`src/rtl/cdb_arbiter_pkg.sv`:
```
// Shared definitions for the common data bus arbiter: CDB field widths,
// requester index constants and the broadcast payload layout.
package cdb_arbiter_pkg;

    localparam int TAG_W  = 5;
    localparam int DATA_W = 32;

    localparam int REQ_LS  = 0;
    localparam int REQ_INT = 1;
    localparam int REQ_MUL = 2;
    localparam int REQ_BR  = 3;

    typedef struct packed {
        logic              branch;
        logic              branch_taken;
        logic [TAG_W-1:0]  tag;
        logic [DATA_W-1:0] data;
    } cdb_payload_t;

endpackage

```
`src/rtl/cdb_age_pick.sv`:
```
// Per-requester age counters and fixed-priority select with age promotion.
// Produces a one-hot (or zero) grant; a flush suppresses the grant and clears all ages.
module cdb_age_pick #(
    parameter int NUM_REQ   = 4,
    parameter int AGE_LIMIT = 8,
    parameter int AGE_W     = 4
) (
    input  logic               clock,
    input  logic               nreset,
    input  logic               flush_valid,
    input  logic [NUM_REQ-1:0] req_valid,
    output logic [NUM_REQ-1:0] grant
);

    localparam logic [AGE_W-1:0] AGE_MAX = '1;
    localparam logic [AGE_W-1:0] AGE_LIM = AGE_W'(AGE_LIMIT);

    logic [AGE_W-1:0]   age_q [NUM_REQ];
    logic [AGE_W-1:0]   age_d [NUM_REQ];
    logic [NUM_REQ-1:0] promoted;
    logic [NUM_REQ-1:0] cand;

    always_comb begin
        promoted = '0;
        for (int i = 0; i < NUM_REQ; i++) begin
            promoted[i] = req_valid[i] && (age_q[i] >= AGE_LIM);
        end
        // Promoted requesters form their own priority tier, lowest index first.
        cand  = (|promoted) ? promoted : req_valid;
        grant = cand & (~cand + NUM_REQ'(1));
        if (flush_valid) begin
            grant = '0;
        end
    end

    always_comb begin
        for (int i = 0; i < NUM_REQ; i++) begin
            age_d[i] = '0;
            if (!flush_valid && req_valid[i] && !grant[i]) begin
                age_d[i] = (age_q[i] == AGE_MAX) ? age_q[i] : age_q[i] + AGE_W'(1);
            end
        end
    end

    always_ff @(posedge clock or negedge nreset) begin
        if (!nreset) begin
            for (int i = 0; i < NUM_REQ; i++) begin
                age_q[i] <= '0;
            end
        end else begin
            age_q <= age_d;
        end
    end

endmodule

```
`src/rtl/cdb_arbiter.sv`:
```
// Common data bus arbiter: one grant per cycle, registered broadcast the next cycle.
// Optional performance counters are built when CDB_ARB_PERF_EN is defined.
module cdb_arbiter
    import cdb_arbiter_pkg::*;
#(
    parameter int NUM_REQ   = 4,
    parameter int AGE_LIMIT = 8,
    parameter int AGE_W     = 4
) (
    input  logic                        clock,
    input  logic                        nreset,
    input  logic                        flush_valid,
    input  logic [NUM_REQ-1:0]          req_valid,
    input  logic [NUM_REQ*TAG_W-1:0]    req_tag,
    input  logic [NUM_REQ*DATA_W-1:0]   req_data,
    input  logic [NUM_REQ-1:0]          req_branch,
    input  logic [NUM_REQ-1:0]          req_branch_taken,
    output logic [NUM_REQ-1:0]          req_ready,
    output logic                        cdb_valid,
    output logic                        cdb_branch,
    output logic                        cdb_branch_taken,
    output logic [TAG_W-1:0]            cdb_tag,
    output logic [DATA_W-1:0]           cdb_data,
    output logic [$clog2(NUM_REQ)-1:0]  cdb_src
`ifdef CDB_ARB_PERF_EN
    ,
    output logic [NUM_REQ*16-1:0]       perf_grant_cnt,
    output logic [15:0]                 perf_conflict_cnt
`endif
);

    localparam int SRC_W = $clog2(NUM_REQ);

    logic [NUM_REQ-1:0] grant;
    cdb_payload_t       sel_payload;
    logic [SRC_W-1:0]   sel_src;

    cdb_payload_t       payload_q, payload_d;
    logic [SRC_W-1:0]   src_q, src_d;
    logic               cdb_valid_q, cdb_valid_d;

    cdb_age_pick #(
        .NUM_REQ   (NUM_REQ),
        .AGE_LIMIT (AGE_LIMIT),
        .AGE_W     (AGE_W)
    ) u_age_pick (
        .clock       (clock),
        .nreset      (nreset),
        .flush_valid (flush_valid),
        .req_valid   (req_valid),
        .grant       (grant)
    );

    // Grant is combinational, so it must also be held off while reset is asserted.
    assign req_ready = grant & {NUM_REQ{nreset}};

    always_comb begin
        sel_payload = '0;
        sel_src     = '0;
        for (int i = 0; i < NUM_REQ; i++) begin
            if (grant[i]) begin
                sel_payload.branch       = req_branch[i];
                sel_payload.branch_taken = req_branch_taken[i];
                sel_payload.tag          = req_tag[i*TAG_W +: TAG_W];
                sel_payload.data         = req_data[i*DATA_W +: DATA_W];
                sel_src                  = SRC_W'(i);
            end
        end
    end

    always_comb begin
        cdb_valid_d = |grant;
        payload_d   = (|grant) ? sel_payload : payload_q;
        src_d       = (|grant) ? sel_src : src_q;
    end

    always_ff @(posedge clock or negedge nreset) begin
        if (!nreset) begin
            cdb_valid_q <= 1'b0;
            payload_q   <= '0;
            src_q       <= '0;
        end else begin
            cdb_valid_q <= cdb_valid_d;
            payload_q   <= payload_d;
            src_q       <= src_d;
        end
    end

    assign cdb_valid        = cdb_valid_q;
    assign cdb_branch       = payload_q.branch;
    assign cdb_branch_taken = payload_q.branch_taken;
    assign cdb_tag          = payload_q.tag;
    assign cdb_data         = payload_q.data;
    assign cdb_src          = src_q;

`ifdef CDB_ARB_PERF_EN
    logic [15:0] grant_cnt_q [NUM_REQ];
    logic [15:0] grant_cnt_d [NUM_REQ];
    logic [15:0] conflict_cnt_q, conflict_cnt_d;
    logic        multi_valid;

    always_comb begin
        multi_valid = |(req_valid & (req_valid - NUM_REQ'(1)));
        conflict_cnt_d = conflict_cnt_q;
        if (multi_valid && conflict_cnt_q != 16'hFFFF) begin
            conflict_cnt_d = conflict_cnt_q + 16'd1;
        end
        for (int i = 0; i < NUM_REQ; i++) begin
            grant_cnt_d[i] = grant_cnt_q[i];
            if (req_ready[i] && grant_cnt_q[i] != 16'hFFFF) begin
                grant_cnt_d[i] = grant_cnt_q[i] + 16'd1;
            end
        end
    end

    // Counters survive flushes; only reset clears them.
    always_ff @(posedge clock or negedge nreset) begin
        if (!nreset) begin
            conflict_cnt_q <= '0;
            for (int i = 0; i < NUM_REQ; i++) begin
                grant_cnt_q[i] <= '0;
            end
        end else begin
            conflict_cnt_q <= conflict_cnt_d;
            grant_cnt_q    <= grant_cnt_d;
        end
    end

    always_comb begin
        perf_grant_cnt = '0;
        for (int i = 0; i < NUM_REQ; i++) begin
            perf_grant_cnt[i*16 +: 16] = grant_cnt_q[i];
        end
    end

    assign perf_conflict_cnt = conflict_cnt_q;
`endif

endmodule

```
`config.mk`:
```
export PLATFORM = asap7
export DESIGN_NAME = cdb_arbiter
export DESIGN_NICKNAME = d
export VERILOG_FILES = /design/src/rtl/cdb_arbiter_pkg.sv /design/src/rtl/cdb_age_pick.sv /design/src/rtl/cdb_arbiter.sv
export SDC_FILE = /design/constraint.sdc
export NUM_CORES = 1
export LEC_CHECK = 0
export CAP_MARGIN = 20
export CORE_MARGIN = 1.2
export CORE_UTILIZATION = 45
export CORNER = WC
export CTS_CLUSTER_SIZE = 16
export DETAILED_ROUTE_END_ITERATION = 6
export DONT_BUFFER_PORTS = 1
export PLACE_DENSITY = 0.65
export SLEW_MARGIN = 20
export SYNTH_ARGS = -nofsm -noshare
export SYNTH_HDL_FRONTEND = slang
export SYNTH_SLANG_ARGS = --single-unit
export TNS_END_PERCENT = 5
```
`constraint.sdc`:
```
# times in ps, capacitances in fF
create_clock -name clock -period 500 [get_ports clock]
set_input_delay 25 -clock clock [delete_from_list [all_inputs] [get_ports clock]]
set_output_delay 25 -clock clock [all_outputs]
set_load 3 [all_outputs]
```
### After elaboration in Yosys (flattened, before gate mapping)

Index checks and enable logic that the tools add are counted.

* register bits: 58
* bits in latches: 0
* bits in writable memories: 0
* ROM bits: 0
* bits of input ports: 163
* output and inout port bits: 46
* word-level logic and storage cells: 66
* memories: 0

* add/subtract/negate cells: 5
* $mul: 0
* divide/modulo/power cells: 0
* magnitude comparators: 4
* equality and inequality tests: 8
* shift operators: 0
* mux-type cells: 17
* bitwise gates (word level): 3
* reductions and logical operators: 19

Operator list (count)
* 39-bit two-way mux: 4
* 4-bit two-way mux: 10
* 4-bit by 1-bit adder with 4-bit output (second input constant): 5
* 4-bit equality test (second input constant): 4
* 4-bit >= comparator (second input constant): 4
* 1-bit logical AND: 12
* 4-bit AND: 2
* 2-bit != test (second input constant): 4
* 4-bit OR reduction: 2
* 1-bit zero test: 5
* 2-bit two-way mux: 2
* 4-bit NOT: 1
* 1-bit two-way mux: 1

### Longest topological paths before layout

Gate-level depths: netlist of run 1.

* depth in word-level cells: 12
* mapped depth: 9
* depth with buffers taken out: 6

### Hierarchy

From an unflattened synthesis of run 1, not the netlist that was laid out.

* cell total of the unflattened synthesis: 428
* area total of the unflattened synthesis: 58.087 um2

By module, submodules not included
* cdb_arbiter: times used 1, cells an instance 328, area each 44.032 um2, seq. area each 15.921 um2
* cdb_age_pick: times used 1, cells an instance 100, area each 14.055 um2, seq. area each 6.065 um2

### Worst setup path after synthesis of run 1

No wires, ideal clock.

* path kind: register -> register
* start point: register u_age_pick.age_q[3] in the netlist's numbering
* end point: register payload_q (netlist bit cdb_data[26])
* library setup time: 34.9 ps
* arrival: 440.5 ps
* required time: 465.1 ps
* slack: 24.6 ps
* stages on the path, launching flop included: 9
* path buffers: 2
* period minus slack after synthesis: 475.4 ps
* cell sequence: DFFASRHQNx1 INVx1 AO22x2 AO21x1 AND4x2 BUFx4f BUFx2 AO22x1 OA31x2

* longest elaborated chain between the ends: 12
* elaborated cells between the ends (all ways): 13
* classes of those cells: add/sub: 1; order compare: 1; mux: 6; bitwise: 2; reduce/logical: 3

RTL lines
* from (decl): RTL line cdb_age_pick.sv:18 `logic [AGE_W-1:0] age_q [NUM_REQ];`
* from (signal assigned): RTL line cdb_age_pick.sv:51 `age_q <= age_d;`
* 4-bit >= comparator (*): RTL line cdb_age_pick.sv:26 `promoted[i] = req_valid[i] && (age_q[i] >= AGE_LIM);`
* 1-bit logical AND (*): RTL line cdb_age_pick.sv:26
* 4-bit OR reduction: RTL line cdb_age_pick.sv:29 `cand = (|promoted) ? promoted : req_valid;`
* 4-bit two-way mux (*): RTL line cdb_age_pick.sv:29
* 4-bit NOT: RTL line cdb_age_pick.sv:30 `grant = cand & (~cand + NUM_REQ'(1));`
* 4-bit by 1-bit adder with 4-bit output: RTL line cdb_age_pick.sv:30
* 4-bit AND (*): RTL line cdb_age_pick.sv:30
* 4-bit two-way mux (*): RTL line cdb_age_pick.sv:31 `if (flush_valid) begin`
* 39-bit two-way mux (4 in series): RTL line cdb_arbiter.sv:61 `if (grant[i]) begin`
* to (signal assigned): RTL line cdb_arbiter.sv:84 `payload_q <= payload_d;`
* to (decl): RTL line cdb_arbiter.sv:38 `cdb_payload_t payload_q, payload_d;`

Mark *: on every way between the ends. The rest lies on a longest branch, timed or not.
A chain may end at the register's enable or synchronous reset.

### Final worst setup path of run 1

* start point: register u_age_pick.age_q[7] in the netlist's numbering
* end point: output port req_ready[3]

* longest elaborated chain between the ends: 9

RTL lines
* 4-bit >= comparator (*): RTL line cdb_age_pick.sv:26
* 1-bit logical AND (*): RTL line cdb_age_pick.sv:26
* 4-bit OR reduction: RTL line cdb_age_pick.sv:29
* 4-bit two-way mux (*): RTL line cdb_age_pick.sv:29
* 4-bit NOT: RTL line cdb_age_pick.sv:30
* 4-bit by 1-bit adder with 4-bit output: RTL line cdb_age_pick.sv:30
* 4-bit AND (*): RTL line cdb_age_pick.sv:30
* 4-bit two-way mux (*): RTL line cdb_age_pick.sv:31
* 4-bit AND (*): RTL line cdb_arbiter.sv:55 `assign req_ready = grant & {NUM_REQ{nreset}};`
* to (decl): RTL line cdb_arbiter.sv:18 `output logic [NUM_REQ-1:0] req_ready,`

Marked as above.

==> impl_results.md, run 1 <==
* Status: finished clean
* Routability cong. at 0.539
* Routed wl M3 at around 860 µm
* Gr usage total at 10.2%
* Synth Warn # at 1
* Rel. slew slack at 45.3%
* Buffers on Ports at 0
* Placed cell count at ~500
* Clock sink total at between 50 and 60
* Pre-Repair DR Iteration Count at 4
* Main synth FF type: DFFASRHQNx1
* Crit start category: flip-flop
* H-tree Lvls at 3
* Root buffer cell: BUFx4
* Setup repair after global routing missed its margin: yes
* Fmax at just over 2000 MHz
* WL/cell at between 2 and 2.5 µm
* Hold violation count in the final report at 0
* Net Sw Power at about 0.0001 W
* Worst slew pin tran at about 180 ps
* Starting Density at ~46%
* Clock Path Buffers at 2
* DIE AREA at 188 µm²
* Largest net degree at the start of global routing at 59
* Remaining antenna violation count at 0
* Highest routed metal layer: M5
* Flop pwr share at roughly 37%
* Share of total power in combinational logic at a little under two fifths
* Async set-reset flop share out of synthesis at between 90% and 100%
* Worst setup EP type: primary output
* Rows at roughly 40
* # diodes at 0
* Sw frac at 33.7%
* Routed via count at 5594
* Max-slew violations at 0
* Clock skew at roughly 4.9 ps
* Post-DP HPWL at 1120 µm
* Worst reg-to-reg setup slack at between 6 and 7 ps
* Worst Setup Path Type: reg2out
* WL M4 at around 260 µm
* Initial drt markers at 169
* Mapped Avg Cell Area at about 0.15 µm²
* FF-to-FF Start: u_age_pick.age_q[3]
* Max-Cap Viols at 0
* P&R area growth vs syn at 39.0%
* CP max-delay cell: DFFASRHQNx1
* DR vias/cell at 7.48
* Vias in the first global route at 4652
* Crit path largest cell delay at approximately 100 ps
* Die X at 13.7 µm
* CTS tree: built
* Io pins at between 200 and 250
* Total CTS buffers at 9
* Share of layout cells above drive strength 1 at about 50%
* First element of the critical path: u_age_pick.age_q[7]
* Setup violators final at 0
* Worst-skew pair later-pin latency at 88 ps
* Leak pwr at between 800 and 900 nW
* Overflow after GRT at 0
* Post-Syn Area at just under 60 µm²
* Post-route DRC violation count at 0
* Critical Path RT at around 480 ps
* Cell Count, Final, Fillers Out at about 750
* Hold WS at roughly 4.6 ps
* Core Area at between 100 and 150 µm²
* Wl on M2 at ~550 µm
* HP Class: in2reg
* Max IR drop VDD at roughly 0.0027 V
* Clk pwr share at 25.1%
* Die H at between 10 and 15 µm
* Internal Pwr Total at roughly 0.00019 W
* Global-route wire length before repair at approximately 2500 µm
* Synth Register Bits at 58
* Post-route minimum period at about 490 ps
* Layout net count at between 800 and 900
* CP bufs+invs at 2
* Reg clk slew, reported paths at between 20 and 30 ps
* Sequential share of the synthesized area at about two fifths
* CP delay by family, top: compound AO/OA/AOI/OAI gates
* Pwr Density at 3600 nW/µm²
* Crit-path max FO at 25
* HP Start: req_data[78]
* Count of cell types in the netlist at 37
* Critical path, cell by cell: BUFx3, OA211x2, AO32x2, AND3x2, BUFx12f, AND2x2
* Fin crit share at between 90% and 100%
* Worst EP arrival at 470 ps
* Post-Synthesis Cells at 384
* Final wirelength at 1860 µm
-- cell usage in the layout, fill, tap and decap left out, drive strengths merged --
cell,Yosys,final
OA21,4,4
OA211,4,4
AO22,40,40
OAI21,4,4
TIEHI,1,58
AOI21,1,1
OA222,1,1
INV,57,57
NOR3,3,3
NAND2,7,7
OR4,42,42
DFFASRHQN,58,58
AND3,7,7
AND2,9,9
AND4,3,3
OA31,39,39
BUF,40,265
OR3,11,11
AO21,2,2
AOI22,1,1
AOI211,2,2
AO32,40,40
XOR2,1,1
NOR2,5,5
OR2,1,1
AO221,1,1
-- power groups by stage --
| stage | Clock [W] | Sequential, W | Combinational (W) |
|---|---|---|---|
| detailed placement | 0 | 0.000109 | 0.0000820 |
| CTS | 0.0000736 | 0.000107 | 0.0000949 |
| floorplan | 0 | 0.000108 | 0.0000749 |
| global placement | 0 | 0.000109 | 0.0000810 |
| global route | 0.0000775 | 0.000108 | 0.000113 |
| finish | 0.0000723 | 0.000107 | 0.000109 |
-- cells in the mapped netlist, drive strengths merged, types with 5 or more instances --
master | instances | area [µm²]
INV | 57 | 2.54
BUF | 40 | 3.21
NOR2 | 5 | 0.437
OA31 | 39 | 8.53
AO22 | 40 | 5.26
NAND2 | 7 | 0.612
OR4 | 42 | 4.29
OR3 | 11 | 0.962
DFFASRHQN | 58 | 22.0
AND3 | 7 | 0.627
AO32 | 40 | 4.68
AND2 | 9 | 0.787
-- path summary, 6_finish.rpt --
check / to / cells past startpoint
max: req_ready[3] / 6
min: cdb_data[14] / 3
max reg2reg: cdb_data[6] / 7
min reg2reg: u_age_pick.age_q[11] / 1
max in group asynchronous: cdb_data[13] / 4
min in group asynchronous: cdb_data[0] / 4
-- registers in the layout, summed over array words and instances, names as in the netlist --
name and count:
cdb_valid 1, cdb_data 32, cdb_branch_taken 1, cdb_tag 5, cdb_branch 1, cdb_src 2
u_age_pick.age_q 16
-- through the flow --
step	util (%)	worst slack (ps)	instance area (µm²)	setup TNS, ps	power (W)
after CTS	56.9	0.598	70.8	0	0.000275
after detailed placement	49.2	13.8	61.1	0	0.000191
final	64.5	5.31	80.2	0	0.000288
after floorplan	-	24.6	60.2	0	0.000183
after global placement	49.2	19.8	61.1	0	0.000190
after global routing	64.5	-10.7	80.2	-27.1	0.000298
-- layout make-up --
class                   count  area (µm²)
inverters                  57        2.55
repair buffers            251        19.4
tie cells                  58        2.54
fillers                   562        44.2
multi-input cells         228        30.0
well taps                  82        2.39
flip-flops and latches     58        22.0
clock buffers              14        1.39
-- cell families after synthesis --
| family | after synthesis | synth area share [%] |
|---|---|---|
| other cells | 1 | 0.0758 |
| xor+xnor | 1 | 0.278 |
| buf+inv | 97 | 9.96 |
| compound gates | 139 | 36.3 |
| simple gates | 88 | 15.3 |
| flops | 58 | 38.1 |
-- what timing repair did --
item,4_1_cts,5_1_grt
cloned,0,1
endpoints found under the setup margin,4,10
setup buffers,1,1
pin swaps,1,0
hold buffers,104,125
hold endpoints to repair,113,39
-- layer usage --
metal	GRT usage (%)	vias up
M1	-	1975
M2	21.2	2899
M3	18.4	572
M4	4.35	148
M5	6.84	0
M6	0	0
M7	0	-
-- worst reg2reg max path, stage delays in order, from the launching register on --
cell and delay, ps:
DFFASRHQNx1 114, INVx1 29, AO22x2 43, AO21x1 38
AND4x2 76, BUFx6f 54, AO22x1 71, OA31x2 41
Power figures use the tool's default switching activity.
==> run 2, diff against run 1 <==
Settings changed: PLACE_DENSITY 0.65 to 0.66.
==> run 2 against run 1 <==
Net effect: the flow now finishes with violations (negative setup slack); maximum frequency decreased by 2.5%; global-route usage hardly changed; clock power up 20%; final cell count up 0.67%; utilization rose by 0.61 points; worst setup slack got worse by 13 ps; register-to-register slack worse by 13 ps; combinational power is essentially flat; critical path depth increased by 2; critical endpoint is now cdb_tag[1]; highest routed layer unchanged.
==> impl_results.md, run 2 (synthesis gave the netlist of run 1 again) <==
* Tot Pwr at 0.000304 W (+5.4%)
* Gr usage total at 10.2% (-0.028 points)
* Critical path, cell by cell: INVx2, AO22x2, AO21x1, AND4x2, BUFx4, AO22x1, BUFx2, OA31x2
* Layout net count at 829 (+0.36%)
* CP bufs+invs at 3 (+1)
* DIE AREA at 188 µm² (unchanged)
* Post-route minimum period at 507 ps (+12.6 ps)
* Max-slew violations at 0 (unchanged)
* Wl on M2 at 565 µm (+3.7%)
* Setup violators final at 5 (+5)
* Max-Cap Viols at 0 (unchanged)
* Worst slew pin tran at 146 ps (-28.8 ps)
* First element of the critical path: u_age_pick.age_q[7]
* Io pins at 209 (unchanged)
* Placed cell count at 501 (-0.20%)
* Global-route wire length before repair at 2460 µm (unchanged)
* Post-route DRC violation count at 0 (unchanged)
* Reg2reg end: cdb_tag[1]
* Final wirelength at 1880 µm (+0.91%)
* P&R area growth vs syn at 40.3%
* Pre-Repair DR Iteration Count at 4 (unchanged)
* # diodes at 0 (unchanged)
* Failing checks: negative setup slack
* Reg clk slew, reported paths at 32 ps (+4 ps)
* Critical Path RT at 563 ps (+88 ps)
* Worst setup EP type: flip-flop
* Routed wl M3 at 892 µm (+4.2%)
* DR vias/cell at 7.39 (-1.1%)
* Largest net degree at the start of global routing at 59 (unchanged)
* Setup repair after global routing missed its margin: yes
* Buffers on Ports at 0 (unchanged)
* Clock sink total at 58 (unchanged)
* Status: finished, violations left
* WL M4 at 235 µm (-7.8%)
* R2R cell count at 8 (+1)
* Die H at 13.7 µm (unchanged)
* WL/cell at 2.49 µm (+0.24%)
* Die X at 13.7 µm (unchanged)
* Leak pwr at 820 nW (+1.6%)
* Total CTS buffers at 9 (unchanged)
* FF-to-FF Start: u_age_pick.age_q[7]
* Hold violation count in the final report at 0 (unchanged)
* Crit-path max FO at 11 (-56%)
* Worst Setup Path Type: reg2reg
* Core Area at 124 µm² (unchanged)
* CTS tree: built
* Fmax at 1970 MHz (-2.5%)
* Clock skew at 6.33 ps (+1.42 ps)
* Largest register FFs at 32 (unchanged)
* Remaining antenna violation count at 0 (unchanged)
* Crit path largest cell delay at 108 ps (+6 ps)
* Initial drt markers at 139 (-18%)
* Pwr Density at 3760 nW/µm² (+4.4%)
* Post-DP HPWL at 1080 µm (-3.2%)
* Routed via count at 5567 (-0.48%)
* Cell Count, Final, Fillers Out at 753 (+0.67%)
* Share of layout cells above drive strength 1 at 50.1% (+0.22 points)
* Worst Setup EP: cdb_tag[1]
* Worst reg-to-reg setup slack at -7 ps (-13 ps)
* Utilization after layout at 65.1% (+0.61 points)
* Hold WS at 0.564 ps (-4.06 ps)
* H-tree Lvls at 3 (unchanged)
* Worst-skew pair later-pin latency at 90 ps (+2 ps)
* Place WS at 15.2 ps (+1.36 ps)
* Overflow after GRT at 0 (unchanged)
* Fin crit share at 101% (+2.5 points)
* Crit start category: flip-flop
* Worst EP arrival at 570 ps (+100 ps)
* CP delay by family, top: compound AO/OA/AOI/OAI gates
* Max IR drop VDD at 0.00305 V (+13%)
* Rel. slew slack at 54.3% (+9.0 points)
* Most frequent cells in the layout: BUFx2, DFFASRHQNx1, TIEHIx1
* Crit path depth at 8 (+2)
* HP Class: in2reg
* Min setup slack post-route at -7.29 ps (-12.6 ps)
* Routability cong. at 0.531 (-1.4%)
* Clock Path Buffers at 2 (unchanged)
* Root buffer cell: BUFx4
* Starting Density at 46.4% (unchanged)
* Most common cell after layout, fill and taps aside: BUFx2
* CP max-delay cell: DFFASRHQNx1
* Vias in the first global route at 4704 (+1.1%)
* Rows at 41 (unchanged)
[run 2: worst min path at each step]
stage                         from          endpoint  slack [ps]  cells past startpoint
2_1_floorplan               nreset        cdb_branch          -3                      0
3_3_place_gp                nreset        cdb_tag[3]          -1                      0
3_5_place_dp                nreset        cdb_tag[3]          -2                      0
4_1_cts               req_data[48]      cdb_data[16]         -31                      2
5_1_grt               req_data[80]      cdb_data[16]          -7                      3
6_report       req_branch_taken[2]  cdb_branch_taken         0.6                      3
[run 2: layout make-up]
cell class	count	area, µm²
Fill cell	576	43.4
Multi-Input combinational cell	228	30.0
Sequential cell	58	22.0
Timing Repair Buffer	254	19.7
Inverter	57	2.54
Tie cell	58	2.54
Tap cell	82	2.39
Clock buffer	13	1.55
Clock inverter	3	0.248
[run 2: repair_timing]
item,in CTS,in global routing
setup buffers,3,0
hold buffers,105,126
pin swaps,3,0
endpoints found under the setup margin,3,30
endpoints found under the hold margin,113,39
cloned,1,1
[run 2: power breakdown]
part           internal (W)  total (W)  leakage, nW  switching, W
combinational     0.0000526   0.000110          657     0.0000566
clock             0.0000459  0.0000871         30.5     0.0000411
sequential         0.000102   0.000107          132    0.00000523
[run 2: tightest hold or removal path: cells and delay by family]
kind	cells	cell delay (ps)
AO/OA/AOI/OAI	2	68
buffers and inverters	1	23
[run 2: per-stage QoR]
stage	cell area [µm²]	TNS [ps]
final	80.9	-28.1
after global routing	80.9	-263
after CTS	71.5	-0.230
after detailed placement	61.1	0
after global placement	61.1	0
after floorplan	60.2	0
[run 2: layer usage]
| layer | GRT usage (%) | vias up | share of wire (%) |
|---|---|---|---|
| M7 | 0 | - | 0 |
| M6 | 0 | 0 | 0 |
| M5 | 6.37 | 0 | 9.8 |
| M4 | 3.39 | 164 | 13 |
| M3 | 19.2 | 553 | 47 |
| M2 | 21.4 | 2867 | 30 |
| M1 | - | 1983 | - |
==> run 3, diff against run 2 <==
Settings changed: SKIP_LAST_GASP from default to 1.
==> run 3 against run 2 <==
Net effect: the flow finishes with violations (negative hold slack, negative setup slack); combinational power barely moved; power barely moved; utilization barely moved; maximum frequency rose by 0.23%; clock power rose by 0.5%; clock skew fell by 0.060 ps; register-to-register slack barely moved; worst setup slack improved by 1.1 ps; non-clock buffer count rose by 3; sequential power barely moved.
==> impl_results.md, run 3 (synthesis gave the netlist of run 1 again) <==
* Crit start category: flip-flop
* P&R area growth vs syn at 40.4% (about the same)
* Largest register FFs at 32 (unchanged)
* Critical Path RT at 561 ps (-2 ps)
* M2 GRT Util at 21.4% (unchanged)
* Reg clk slew, reported paths at 33 ps (about the same)
* Post-route minimum period at 506 ps (-1.15 ps)
* Overflow after GRT at 0 (unchanged)
* Worst setup EP type: flip-flop
* Layout net count at 832 (+0.36%)
* Remaining antenna violation count at 0 (unchanged)
* H-tree Lvls at 3 (unchanged)
* M3 Usage GRT at 19.2% (unchanged)
* Utilization after layout at 65.1% (about the same)
* DR vias/cell at 7.42 (+0.37%)
* Final wirelength at 1870 µm (-0.37%)
* Buffers on Ports at 0 (unchanged)
* Worst reg-to-reg setup slack at -6 ps (about the same)
* Starting Density at 46.4% (unchanged)
* Max-slew violations at 0 (unchanged)
* M4 Usage GRT at 3.39% (unchanged)
* Busiest layer in global routing: M2
* Critical path, cell by cell: INVx2, AO22x2, AO21x1, AND4x2, BUFx12f, BUFx3, AO22x1, BUFx2, OA31x2
* Most common cell after layout, fill and taps aside: BUFx2
* # diodes at 0 (unchanged)
* Global-route wire length before repair at 2460 µm (unchanged)
* Hold WS at -0.461 ps (-1.02 ps)
* Placed cell count at 501 (unchanged)
* CTS tree: built
* DIE AREA at 188 µm² (unchanged)
* Worst slew pin tran at 152 ps (+5.22 ps)
* Worst-skew pair later-pin latency at 91 ps (about the same)
* Max IR drop VDD at 0.00307 V (+0.54%)
* Failing checks: negative hold slack, negative setup slack
* Cell Count, Final, Fillers Out at 756 (+0.40%)
* WL/cell at 2.47 µm (-0.77%)
* Routability cong. at 0.531 (unchanged)
* Setup violators final at 7 (+2)
* Io pins at 209 (unchanged)
* Rows at 41 (unchanged)
* Initial drt markers at 141 (+1.4%)
* Pwr Density at 3750 nW/µm² (about the same)
* Clock Path Buffers at 2 (unchanged)
* HP Class: in2reg
* Die H at 13.7 µm (unchanged)
* Leak pwr at 819 nW (-0.12%)
* Die X at 13.7 µm (unchanged)
* Routed via count at 5610 (+0.77%)
* Share of layout cells above drive strength 1 at 50.3% (+0.22 points)
* Crit-path max FO at 7 (-4)
* Fin crit share at 101% (-0.23 points)
* Post-route DRC violation count at 0 (unchanged)
* Clock sink total at 58 (unchanged)
* Min setup slack post-route at -6.15 ps (+1.15 ps)
* Rel. slew slack at 52.7% (-1.6 points)
* Most frequent cells in the layout: BUFx2, DFFASRHQNx1, TIEHIx1
* Clock skew at 6.27 ps (-0.0599 ps)
* Worst Setup Path Type: reg2reg
* Post-DP HPWL at 1080 µm (unchanged)
* Status: finished, violations left
* Total CTS buffers at 9 (unchanged)
* Hold violation count in the final report at 2 (+2)
* Gr usage total at 10.2% (unchanged)
* Setup repair after global routing missed its margin: yes
* Fmax at 1980 MHz (+0.23%)
* Max-Cap Viols at 0 (unchanged)
* Core Area at 124 µm² (unchanged)
* CP max-delay cell: DFFASRHQNx1
* Root buffer cell: BUFx4
* Vias in the first global route at 4708 (+0.085%)
* Pre-Repair DR Iteration Count at 4 (unchanged)
* Worst EP arrival at 567 ps (-3 ps)
* Largest net degree at the start of global routing at 59 (unchanged)
* Crit path largest cell delay at 108 ps (about the same)
run 3: cell types whose count changed in the layout (fill, tap and decap cells not counted), sizes merged:
| cell | before | now |
|---|---|---|
| BUF | 267 | 270 |
run 3: power by group:
group          internal, W  switching (W)
Combinational    0.0000524      0.0000564
Clock            0.0000459      0.0000415
Sequential        0.000102     0.00000530
Total             0.000200       0.000103
run 3: per-layer routing:
| metal | routed length, µm | up-vias | share of wire (%) |
|---|---|---|---|
| M1 | - | 1989 | - |
| M2 | 556 | 2891 | 30 |
| M3 | 889 | 566 | 48 |
| M4 | 240 | 164 | 13 |
| M5 | 184 | 0 | 9.8 |
| M6 | 0 | 0 | 0 |
| M7 | 0 | - | 0 |
run 3: metrics by stage:
stage | setup WS [ps] | hold WS, ps | setup TNS [ps] | total power, W | area [µm²]
after CTS | -11.0 | -30.8 | -14.6 | 0.000290 | 71.3
after global placement | 21.5 | -1.38 | 0 | 0.000190 | 61.1
after floorplan | 24.6 | -3.25 | 0 | 0.000183 | 60.2
after global routing | -18.3 | -6.92 | -382 | 0.000314 | 81.0
final | -6.15 | -0.461 | -18.1 | 0.000304 | 81.0
after detailed placement | 15.2 | -1.72 | 0 | 0.000191 | 61.1
run 3: worst max-delay path: cells and delay by family (launching register included):
| family | cells | cell delay [ps] |
|---|---|---|
| and+or+nand+nor | 1 | 84 |
| AOI/OAI and AO/OA | 4 | 151 |
| DFF | 1 | 108 |
| buffers and inverters | 4 | 131 |
run 3: cell type report:
type | count | area (µm²)
Multi-Input combinational cell | 228 | 30.0
Tap cell | 82 | 2.39
Clock inverter | 3 | 0.248
Timing Repair Buffer | 257 | 19.8
Inverter | 57 | 2.54
Tie cell | 58 | 2.54
Sequential cell | 58 | 22.0
Clock buffer | 13 | 1.55
Fill cell | 586 | 43.4
run 3: timing repair:
item	4_1_cts	5_1_grt
gates cloned	1	1
hold endpoints to repair	113	39
pin swaps	1	3
endpoints found under the setup margin	3	35
setup buffers	3	2
hold buffers	105	127
run 3: final timing paths:
kind | cells past startpoint | endpoint | from
max | 9 | cdb_data[27] | u_age_pick.age_q[7]
min | 3 | cdb_data[6] | req_data[70]
max reg2reg | 9 | cdb_data[27] | u_age_pick.age_q[7]
min reg2reg | 2 | u_age_pick.age_q[14] | u_age_pick.age_q[14]
max in group asynchronous | 4 | u_age_pick.age_q[7] | nreset
min in group asynchronous | 4 | cdb_data[30] | nreset
